File: config.mk
export PLATFORM = ihp-sg13g2
export DESIGN_NAME = seg_scan_ctrl
export DESIGN_NICKNAME = d
export VERILOG_FILES = /design/src/rtl/seg_scan_ctrl.sv
export SDC_FILE = /design/constraint.sdc
export NUM_CORES = 1
export LEC_CHECK = 0
export ABC_AREA = 1
export BUFFER_PORTS_ARGS = -buffer_cell sg13g2_buf_2
export CAP_MARGIN = 20
export CORE_ASPECT_RATIO = 0.7
export CORE_MARGIN = 24
export CORE_UTILIZATION = 50
export CTS_BUF_LIST = sg13g2_buf_8
export DETAILED_ROUTE_END_ITERATION = 12
export PLACE_DENSITY = 0.71
export SETUP_SLACK_MARGIN = 0.4
export SLEW_MARGIN = 20
export SYNTH_ARGS = -nofsm -noshare
export SYNTH_HDL_FRONTEND = slang
export SYNTH_SLANG_ARGS = --single-unit
File: constraint.sdc
create_clock -name clkIn -period 3.2 [get_ports clkIn]
set_input_delay 0.16 -clock clkIn [delete_from_list [all_inputs] [get_ports clkIn]]
set_output_delay 0.16 -clock clkIn [all_outputs]
set_load 0.03 [all_outputs]
File: src/rtl/seg_scan_ctrl.sv
// ----------------------------------------------------------------------------
// seg_scan_ctrl
//   Time-multiplexed scan controller for a bank of common-anode 7-segment
//   digits. One digit is shown per slot of REFRESH_DIV cycles. Each slot opens
//   with GUARD cycles where every anode is off, so that segment data from the
//   previous digit cannot ghost onto the next one. A new value is taken through
//   a load handshake and becomes visible only at a frame boundary, so a frame
//   never shows a mix of old and new digits.
//
// Handshake: a load is accepted on any clock edge where loadIn=1 and
//   readyOut=1. readyOut then stays 0 until the value is committed at the next
//   frame wrap. A loadIn pulse while readyOut=0 has no effect.
//
// Ports
//   clkIn        in   clock
//   rstIn        in   asynchronous, active-high reset
//   loadIn       in   load request, accepted only while readyOut=1
//   valueIn      in   hex value, nibble k is digit k (digit 0 = rightmost)
//   dpIn         in   decimal-point request per digit, 1 = lit
//   blankZeroIn  in   1 = suppress leading-zero digits (sampled live)
//   readyOut     out  1 = a load can be accepted
//   digitOut     out  nibble for the current slot, feeds the digit decoder
//   anodeOut     out  digit enables, active-low
//   decimalOut   out  decimal point for the current slot, active-low
//   dbgStateOut  out  slot FSM state (0 = GUARD, 1 = DRIVE)
// ----------------------------------------------------------------------------
module seg_scan_ctrl #(
  parameter int NUM_DIGITS  = 4,
  parameter int REFRESH_DIV = 50000,
  parameter int GUARD       = 4
) (
  input  logic                    clkIn,
  input  logic                    rstIn,
  input  logic                    loadIn,
  input  logic [4*NUM_DIGITS-1:0] valueIn,
  input  logic [NUM_DIGITS-1:0]   dpIn,
  input  logic                    blankZeroIn,
  output logic                    readyOut,
  output logic [3:0]              digitOut,
  output logic [NUM_DIGITS-1:0]   anodeOut,
  output logic                    decimalOut,
  output logic                    dbgStateOut
);

  localparam int CNT_W = $clog2(REFRESH_DIV);
  localparam int IDX_W = $clog2(NUM_DIGITS);
  localparam logic [CNT_W-1:0] CNT_LAST = CNT_W'(REFRESH_DIV - 1);
  localparam logic [CNT_W-1:0] GUARD_C  = CNT_W'(GUARD);
  localparam logic [IDX_W-1:0] IDX_LAST = IDX_W'(NUM_DIGITS - 1);

  typedef enum logic {
    S_GUARD = 1'b0,
    S_DRIVE = 1'b1
  } state_t;

  // Registers
  state_t                  r_state;
  logic [CNT_W-1:0]        r_cnt;
  logic [IDX_W-1:0]        r_idx;
  logic [4*NUM_DIGITS-1:0] r_act_val;
  logic [NUM_DIGITS-1:0]   r_act_dp;
  logic [4*NUM_DIGITS-1:0] r_pend_val;
  logic [NUM_DIGITS-1:0]   r_pend_dp;
  logic                    r_ready;
  logic [3:0]              r_digit;
  logic [NUM_DIGITS-1:0]   r_anode;
  logic                    r_decimal;

  // Next-state wires
  state_t                  w_state_nxt;
  logic                    w_cnt_last;
  logic                    w_wrap;
  logic                    w_commit;
  logic                    w_accept;
  logic [CNT_W-1:0]        w_cnt_nxt;
  logic [IDX_W-1:0]        w_idx_nxt;
  logic [4*NUM_DIGITS-1:0] w_act_val_nxt;
  logic [NUM_DIGITS-1:0]   w_act_dp_nxt;
  logic [4*NUM_DIGITS-1:0] w_pend_val_nxt;
  logic [NUM_DIGITS-1:0]   w_pend_dp_nxt;
  logic                    w_ready_nxt;
  logic [3:0]              w_nib [NUM_DIGITS];
  logic [NUM_DIGITS-1:0]   w_blank;
  logic                    w_zero_run;
  logic [3:0]              w_digit_nxt;
  logic [NUM_DIGITS-1:0]   w_anode_nxt;
  logic                    w_decimal_nxt;

  // Outputs are registered against the *next* cnt/idx, so what appears after
  // an edge always matches the slot position that edge moved into.
  always_comb begin
    w_cnt_last     = (r_cnt == CNT_LAST);
    w_wrap         = w_cnt_last && (r_idx == IDX_LAST);
    w_cnt_nxt      = w_cnt_last ? '0 : r_cnt + 1'b1;
    w_idx_nxt      = r_idx;
    if (w_cnt_last) begin
      w_idx_nxt = (r_idx == IDX_LAST) ? '0 : r_idx + 1'b1;
    end

    // A pending load is one accepted on an earlier edge (readyOut already 0),
    // so a load accepted on the wrap edge itself waits for the next wrap.
    w_commit       = w_wrap && !r_ready;
    w_accept       = loadIn && r_ready;

    w_act_val_nxt  = r_act_val;
    w_act_dp_nxt   = r_act_dp;
    w_pend_val_nxt = r_pend_val;
    w_pend_dp_nxt  = r_pend_dp;
    w_ready_nxt    = r_ready;
    if (w_commit) begin
      w_act_val_nxt = r_pend_val;
      w_act_dp_nxt  = r_pend_dp;
      w_ready_nxt   = 1'b1;
    end else if (w_accept) begin
      w_pend_val_nxt = valueIn;
      w_pend_dp_nxt  = dpIn;
      w_ready_nxt    = 1'b0;
    end

    for (int k = 0; k < NUM_DIGITS; k++) begin
      w_nib[k] = w_act_val_nxt[4*k +: 4];
    end

    // Scan from the most significant digit down: a digit is a leading zero
    // while every nibble from it upward is zero. Digit 0 always shows.
    w_zero_run = 1'b1;
    w_blank    = '0;
    for (int k = NUM_DIGITS - 1; k >= 0; k--) begin
      w_zero_run = w_zero_run && (w_nib[k] == 4'h0);
      w_blank[k] = blankZeroIn && (k != 0) && w_zero_run;
    end

    w_state_nxt   = (w_cnt_nxt < GUARD_C) ? S_GUARD : S_DRIVE;

    // The nibble changes at guard entry, giving the decoder time to settle
    // before the anode turns on.
    w_digit_nxt   = (w_cnt_nxt == '0) ? w_nib[w_idx_nxt] : r_digit;

    w_anode_nxt   = '1;
    w_decimal_nxt = 1'b1;
    if (w_state_nxt == S_DRIVE && !w_blank[w_idx_nxt]) begin
      w_anode_nxt[w_idx_nxt] = 1'b0;
      w_decimal_nxt          = ~w_act_dp_nxt[w_idx_nxt];
    end
  end

  always_ff @(posedge clkIn or posedge rstIn) begin
    if (rstIn) begin
      r_state    <= S_GUARD;
      r_cnt      <= '0;
      r_idx      <= '0;
      r_act_val  <= '0;
      r_act_dp   <= '0;
      r_pend_val <= '0;
      r_pend_dp  <= '0;
      r_ready    <= 1'b1;
      r_digit    <= 4'h0;
      r_anode    <= '1;
      r_decimal  <= 1'b1;
    end else begin
      r_state    <= w_state_nxt;
      r_cnt      <= w_cnt_nxt;
      r_idx      <= w_idx_nxt;
      r_act_val  <= w_act_val_nxt;
      r_act_dp   <= w_act_dp_nxt;
      r_pend_val <= w_pend_val_nxt;
      r_pend_dp  <= w_pend_dp_nxt;
      r_ready    <= w_ready_nxt;
      r_digit    <= w_digit_nxt;
      r_anode    <= w_anode_nxt;
      r_decimal  <= w_decimal_nxt;
    end
  end

  assign readyOut    = r_ready;
  assign digitOut    = r_digit;
  assign anodeOut    = r_anode;
  assign decimalOut  = r_decimal;
  assign dbgStateOut = r_state;

endmodule

Word-level counts from Yosys, hierarchy flattened
Cells that the tools add are included.

Bits in registers: 69. Word-level logic and storage cells: 60. Bits of input ports: 24. Output and inout port bits: 11.

Equal/unequal tests: 2. Mux-type cells: 19. Bitwise gates (word level): 4. Order comparisons: 4. Reductions and logical operators: 18. Add/subtract/negate cells: 2.

Operator list (count): $mux W16 (2); $add A16 B1 Y16 const B (1); $eq A16 B16 Y1 const B (1); $logic_not A16 Y1 (1); $lt A16 B3 Y1 const B (1); $mux W4 (4); $logic_not A4 Y1 (3); $logic_and A1 B1 Y1 (10); $bmux W4 S2 (1); $mux W1 (7); $bmux W1 S2 (2); $mux W2 (2); $not A4 Y4 (1); $ge A3 B3 Y1 const B (1); $lt A2 B3 Y1 const B (1); $not A2 Y3 (1); $add A2 B1 Y2 const B (1); $demux W1 S2 (1); $eq A2 B2 Y1 const B (1); $ge A2 B1 Y1 const B (1); $logic_not A1 Y1 (2); $not A1 Y1 (2); $reduce_and A2 Y1 (1); $reduce_bool A2 Y1 (1).

Depth between registers and ports, before layout
Gate-level depths: netlist of the first run.

Depth after elaboration: 13. Mapped depth: 17. Mapped depth without buffers: 15.

Worst setup path after synthesis of the first run
No wires, ideal clock.

Path kind: flip-flop to flip-flop. Start point: reg r_cnt[0]. End point: reg r_decimal (netlist: decimalOut). Stages on the path, launching flop included: 12. Setup slack: 1.685 ns. Setup time: 0.123 ns. Required time: 3.077 ns. Arrival time: 1.392 ns. Cell sequence: dfrbpq_1 > nand2_2 > nor3_2 > nand3_1 > nor3_2 > nand4_1 > nand2_1 > nand3_1 > nor3_2 > nand3_1 > nor2b_2 > nor3_1.

Cells in the longest elaborated chain, start to end: 13.

RTL lines: start, declared (RTL line 58) `logic [CNT_W-1:0] r_cnt;`; start signal, assigned (RTL line 162) `r_cnt <= w_cnt_nxt;`; branches (longest 12 deep; another with $add A16 B1 Y16); $mux W1 (*) (RTL line 141) `if (w_state_nxt == S_DRIVE && !w_blank[w_idx_nxt]) begin`; end signal, assigned (RTL line 171) `r_decimal <= w_decimal_nxt;`; end, declared (RTL line 67) `logic r_decimal;`.

Mark *: on every way between the ends. The select of a mux whose other input is x is not followed. A chain may end at the register's enable or synchronous reset.

Worst setup path after layout of the first run
Start point: reg r_cnt[0]. End point: reg r_decimal (netlist: decimalOut).

Cells in the longest elaborated chain, start to end: 13.

RTL lines: $eq A16 B16 Y1 (*) (RTL line 92) `w_cnt_last = (r_cnt == CNT_LAST);`; $logic_and A1 B1 Y1 (*) (RTL line 93) `w_wrap = w_cnt_last && (r_idx == IDX_LAST);`; $logic_and A1 B1 Y1 (*) (RTL line 102) `w_commit = w_wrap && !r_ready;`; $mux W16 (*) (RTL line 110) `if (w_commit) begin`; via w_act_val_nxt[9] (RTL line 77) `logic [4*NUM_DIGITS-1:0] w_act_val_nxt;`; $logic_not A4 Y1 (*) (RTL line 129) `w_zero_run = w_zero_run && (w_nib[k] == 4'h0);`; $logic_and A1 B1 Y1 (*) (RTL line 129); $logic_and A1 B1 Y1 (RTL line 129); $logic_and A1 B1 Y1 (RTL line 130) `w_blank[k] = blankZeroIn && (k != 0) && w_zero_run;`; $bmux W1 S2 (*) (RTL line 141); $mux W1 (implied by the code) (*) (RTL line 141); $logic_not A1 Y1 (*) (RTL line 141); $logic_and A1 B1 Y1 (*) (RTL line 141); $mux W1 (*) (RTL line 141).

Mark *: on every way through the listed nets, which the timed path passes. The rest lies on a longest branch. The select of a mux whose other input is x is not followed.

==> results of run 1 <==
-- sequential cells by signal, indices dropped and copies added, names as in the netlist --
name	cells
r_idx	2
r_cnt	16
r_act_val	16
r_pend_val	16
readyOut	1
digitOut	4
anodeOut	4
r_act_dp	4
dbgStateOut	1
r_pend_dp	4
decimalOut	1
-- per-stage QoR --
step	total power, W	cell area, µm²	util	hold WS [ns]
global route	0.00184	6440	0.611	0.101
finish	0.00179	6440	0.611	0.111
floorplan	0.00116	5630	-	0.268
detailed placement	0.00117	5980	0.567	0.285
CTS	0.00180	6440	0.611	0.0994
global placement	0.00117	5980	0.567	0.283
-- per-layer routing --
layer / vias to the layer above / global-route usage
Metal5: - / 0
Metal4: 0 / 0
Metal3: 28 / 0.104
Metal2: 1013 / 0.131
Metal1: 1240 / -
-- cells in the mapped netlist --
cell and instances:
xnor2_1 3, a21oi_1 14, nand4_1 3, dfrbpq_1 69
nor2b_2 1, nor4_1 3, nand2b_1 2, o21ai_1 10
a21o_1 1, buf_8 1, inv_1 52, nor3_1 13
and2_1 2, buf_4 2, mux2_1 15, nor2_1 45
inv_2 1, nor3_2 3, nand3_1 19, nor2b_1 7
nor2_2 3, buf_1 3, nand3b_1 1, nand2_2 3
nand2_1 38, or4_1 1, a22oi_1 8, xor2_1 2
buf_2 1
-- report_power, final --
group,internal (W),switching (W),total (W)
logic,0.00000893,0.0000137,0.0000227
clock network,0.000396,0.000240,0.000636
registers,0.00113,0,0.00113
total,0.00154,0.000254,0.00179
-- worst max-delay path by stage --
stage | from | slack (ns) | depth (start not counted) | to
after global placement | r_cnt[8]$_DFF_PP0_ | 1.23 | 16 | decimalOut$_DFF_PP1_
after global routing | r_cnt[0]$_DFF_PP0_ | 0.76 | 14 | anodeOut[2]$_DFF_PP1_
final | r_cnt[0]$_DFF_PP0_ | 0.99 | 14 | decimalOut$_DFF_PP1_
after floorplan | rstIn | 1.63 | 1 | anodeOut[0]$_DFF_PP1_
after detailed placement | r_cnt[0]$_DFF_PP0_ | 1.07 | 14 | decimalOut$_DFF_PP1_
after CTS | r_cnt[0]$_DFF_PP0_ | 1.01 | 14 | decimalOut$_DFF_PP1_
-- area by class of cell --
cell class,count,area (µm²)
Clock inverter,11,59.9
Inverter,53,290
Fill cell,540,4100
Sequential cell,69,3380
Multi-Input combinational cell,197,1870
Clock buffer,17,401
Timing Repair Buffer,51,432
-- cell families (layout without fill, tap and decap cells) --
| group | count (synthesis) | count (layout) | synth area share |
|---|---|---|---|
| compound gates | 33 | 33 | 0.0564 |
| mux | 15 | 15 | 0.0484 |
| flops | 69 | 69 | 0.601 |
| xor+xnor | 5 | 5 | 0.0129 |
| simple gates | 144 | 144 | 0.215 |
| buf+inv | 60 | 132 | 0.0664 |
-- worst register-to-register path: stages (launching register included) --
cell and delay (ns):
dfrbpq_1 0.23, nand2_2 0.08, nor3_2 0.14, nand3_1 0.31, nor2_2 0.15, nand3_1 0.20, buf_1 0.16, buf_1 0.17
o21ai_1 0.24, nor2_1 0.09, nand2_1 0.05, nand2_1 0.05, nand2_1 0.05, nor2_2 0.06, nor3_1 0.10
==> flow_summary.yaml, run 1 <==
drt:
  drc_errors: 0
  metal3WireLength_mm: 4.94
  metal4_length_um: 164
  postRouteAntennaNets: 0
  firstDrtPassIters: 4
  via_per_inst: 5.73
  vias: 2281
  finalWirelength_mm: 9.52
  drt_iter0_markers: 111
  metal2_length_mm: 4.41
  wl_per_cell_um: 23.9
  top_layer: "Metal4"
synthesis:
  synth_area_um2: 5630
  netlist_instances: 326
  syn-num-nets: 350
  yosys_warnings: 1
  synth.avg_cell_area_um2: 17.3
  yosysUniqueCellTypes: 29
  yosysSeqAreaShare: 0.601
  ys_top_cells_by_area: "dfrbpq_1, nor2_1, inv_1"
  yosysTopAreaCell: "dfrbpq_1"
  synth_top_area_frac: 0.601
  ys_ff_latch: 69
grt:
  grt_pass1_vias: 2483
  grt_pass1_wl_mm: 15.4
  antenna_found_initial: 0
  grt_max_degree: 17
  globalRouteOverflowTotal: 0
  grtUsageTotal: 0.0578
worst_setup_path:
  crit_path_cell_trace: "nand2_2 > nor3_2 > nand3_1 > nor2_2 > nand3_1 > buf_1 > buf_1 > o21ai_1 > nor2_1 > nand2_1 > nand2_1 > nand2_1 > nor2_2 > nor3_1"
  cpMaxStageDelayCell: "nand3_1"
  cp.arrival_ns: 2.30
  rr_worst_depth: 14
  crit_type: "reg2reg"
  reg2reg_slack_ns: 0.99
  crit_path_end_kind: "register"
  worstReg2RegEnd: "decimalOut$_DFF_PP1_"
  cp_max_fo: 8
  crit_family: "simple AND/OR/NAND/NOR gates"
  slowest_delay_ns: 0.31
  critPathLaunchType: "register"
  cpMostUsedCell: "nand2_1"
  reg2reg_from: "r_cnt[0]$_DFF_PP0_"
  crit_required_ns: 3.29
  critPathBufInv: 2
cts:
  insertion_delay_ns: 0.23
  cts_setup_buffers: 0
  cts_sinks: 69
  cts-buffers-inserted: 17
  clk_pin_slew_worst_paths_ns: 0.03
  htree_levels: 4
  ctsLongestPathBuffers: 2
  post_cts_resized: 0
  ctsHoldBuffers: 0
  cts_tree: "done"
  root_buffer: "buf_8"
job:
  timing.max_cap.violations: 0
sta:
  fin_tns_setup_ns: 0
  finalHoldViolCount: 0
  drv_fanout: 1
  slew_headroom: 0.860
  fmax_mhz: 453
  worstMarginPinSlew_ns: 0.352
  setup_viol: 0
  rsz0062_at_grt: "false"
  slew_viol_final: 0
  period_needed_ns: 2.21
  timing.final.ws_setup_ns: 0.992
  post-route-period-util: 0.690
  clock_skew_ns: 0.00428
power_and_ir_drop:
  p_per_area_nw_per_um2: 279
  leakage_nw: 291
  irDropWorstVdd_v: 0.00270
floorplanning:
  initial_core_util: 0.534
  num_rows: 22
  fp.dieH_um: 137
  core_area_um2: 10500
  tap_cells: 0
  fp.dieW_um: 175
  dieArea_um2: 23900
  ios: 35
final_layout:
  antenna_cells: 0
  drive_gt1_frac: 0.156
  layout.nets: 413
  mostFrequentLayoutCells: "dfrbpq_1, inv_1, nor2_1"
  instances_no_fill: 398
  area_growth_pct: 14.4
  layout_commonest_cell: "dfrbpq_1"
run_status:
  violations: "fanout limit"
  status: "finished with violations"
min_path:
  hold_path_end: "r_pend_val[5]$_DFFE_PP0P_"
  worstHoldPathType: "in2reg"
  holdPathStages: 3
  hp-start: "valueIn[5]"
placement:
  gp_congestion: 0.497
  dp_hpwl_mm: 7.27
  placed_cells: 370
  port_buffers: 34
  pre_cts_slack_ns: 1.07
Note: power is estimated with default switching activity, not from simulation.
==> run 2: changes to the inputs <==
Settings changed: ABC_AREA 1 to 0, PLACE_DENSITY 0.71 to 0.73.
Clock period 3.2 ns to 2 ns, I/O delays scaled along.
==> flow_summary.yaml, run 2 <==
final_layout:
  layout_commonest_cell: "dfrbpq_1"
  drive_gt1_frac: 0.180
  layout.nets: 415
  utilization: 0.596
  largestRegisters: "r_act_val x16, r_cnt x16, r_pend_val x16"
  antenna_cells: 0
  mostFrequentLayoutCells: "dfrbpq_1, mux2_1, buf_2"
  area_growth_pct: 14.4
placement:
  pre_cts_slack_ns: 0.299
  port_buffers: 34
  gp_congestion: 0.504
  dp_hpwl_mm: 7.97
synthesis:
  ys_top_cells_by_area: "dfrbpq_1, mux2_1, xnor2_1"
  synth.avg_cell_area_um2: 20.4
  yosysUniqueCellTypes: 36
  synth_compound_area_frac: 0.0654
  yosys_warnings: 1
  yosys.area_share.simple: 0.136
  synthXorXnorAreaFrac: 0.0387
  synth_common_cells: "dfrbpq_1, mux2_1, inv_1"
  synth_area_um2: 6380
  synth_top_flop_cell: "dfrbpq_1"
  ys_ff_latch: 69
  syn-num-nets: 337
  yosysTopAreaCell: "dfrbpq_1"
  yosysSeqAreaShare: 0.530
  synth_comb_area_leader: "multiplexers"
  synth_mux_area_frac: 0.184
  synth_top_area_frac: 0.530
  netlist_instances: 313
  yosysMostFrequentCell: "dfrbpq_1"
sta:
  slew_viol_final: 0
  setup_viol: 0
  timing.final.ws_setup_ns: 0.465
  slew_headroom: 0.855
  worstMarginPinSlew_ns: 0.364
  post-route-period-util: 0.768
  rsz0062_at_grt: "true"
  fmax_mhz: 651
  period_needed_ns: 1.54
  finalHoldViolCount: 0
  clock_skew_ns: 0.00392
  fin_tns_setup_ns: 0
  whs_ns: 0.0572
  drv_fanout: 1
floorplanning:
  tap_cells: 0
  dieArea_um2: 26100
  ios: 35
  num_rows: 24
  initial_core_util: 0.521
  fp.dieW_um: 183
  fp.dieH_um: 142
  core_area_um2: 12200
cts:
  ctsLongestPathBuffers: 2
  htree_levels: 4
  clk_pin_slew_worst_paths_ns: 0.03
  cts_sinks: 69
  cts-buffers-inserted: 17
  ctsHoldBuffers: 0
  root_buffer: "buf_8"
  cts_tree: "done"
  insertion_delay_ns: 0.23
power_and_ir_drop:
  leakage_nw: 352
  p_per_area_nw_per_um2: 405
  irDropWorstVdd_v: 0.00481
worst_setup_path:
  crit_path_end_kind: "register"
  critPathLaunchType: "register"
  crit_required_ns: 2.07
  cp.arrival_ns: 1.60
  reg2reg_from: "r_cnt[0]$_DFF_PP0_"
  crit_type: "reg2reg"
  cp_max_fo: 8
  reg2reg_slack_ns: 0.46
  worstReg2RegEnd: "anodeOut[2]$_DFF_PP1_"
  crit_path_start: "r_cnt[0]$_DFF_PP0_"
  rr_worst_depth: 7
run_status:
  violations: "fanout limit"
  status: "finished with violations"
min_path:
  worstHoldPathType: "in2reg"
  hold_path_end: "readyOut$_DFFE_PP1P_"
  hp-start: "loadIn"
  holdPathStages: 3
drt:
  finalWirelength_mm: 10.6
  drc_errors: 0
  vias: 2503
  firstDrtPassIters: 4
  postRouteAntennaNets: 0
  via_per_inst: 6.26
  wl_per_cell_um: 26.6
  drt_iter0_markers: 125
job:
  timing.max_cap.violations: 0
grt:
  globalRouteOverflowTotal: 0
  antenna_found_initial: 0
  grt_pass1_wl_mm: 16.8
  grtUsageTotal: 0.0576
  grt_max_degree: 17
  grt_pass1_vias: 2741
[run 2: final cells by class]
type,count,area (µm²)
clock inverters,11,59.9
multi-input cells,208,2710
inverters,22,122
flip-flops and latches,69,3380
repair buffers,73,621
fillers,631,4940
clock buffers,17,401
[run 2: metal layers]
metal / GRT usage / part of all wire / routed length [µm]
Metal2: 0.121 / 0.46 / 4890
Metal3: 0.110 / 0.53 / 5620
Metal4: 0.000531 / 0.010 / 111
Metal5: 0 / 0 / 0
[run 2: worst max-delay path by stage]
stage	to	slack, ns	cells past startpoint
floorplan	anodeOut[0]$_DFF_PP1_	0.49	1
global placement	anodeOut[2]$_DFF_PP1_	0.33	6
detailed placement	decimalOut$_DFF_PP1_	0.30	8
CTS	anodeOut[2]$_DFF_PP1_	0.41	7
global route	anodeOut[2]$_DFF_PP1_	0.36	7
finish	anodeOut[2]$_DFF_PP1_	0.46	7
[run 2: power breakdown]
part / switching (W) / internal [W]
Clock: 0.000389 / 0.000634
Combinational: 0.0000266 / 0.0000259
Sequential: 0.0000111 / 0.00187
Total: 0.000427 / 0.00253
[run 2: worst max-delay path, cell delays in order, from the launching register on]
cell	delay, ns
dfrbpq_1	0.23
and4_2	0.26
and2_2	0.16
buf_2	0.14
nand3_1	0.13
xnor2_1	0.14
o21ai_1	0.13
a221oi_1	0.19
[run 2: cell families (layout without fill, tap and decap cells)]
kind of cell,after synthesis,count (layout)
AOI/OAI and AO/OA,40,40
xor gates and xnor gates,17,17
buffers and inverters,36,123
DFF,69,69
muxes,60,60
and+or+nand+nor,91,91
[run 2: what timing repair did]
item                                    CTS  global route
setup buffers                             2            10
pin swaps                                 2             9
endpoints found under the setup margin   12            20
gates resized for setup                   5             7
[run 2: stage by stage]
stage	area [µm²]	power [W]	std cells
3_5_place_dp	6710	0.00195	360
3_3_place_gp	6710	0.00195	360
2_1_floorplan	6380	0.00192	313
6_report	7300	0.00296	400
4_1_cts	7190	0.00298	390
5_1_grt	7300	0.00304	400
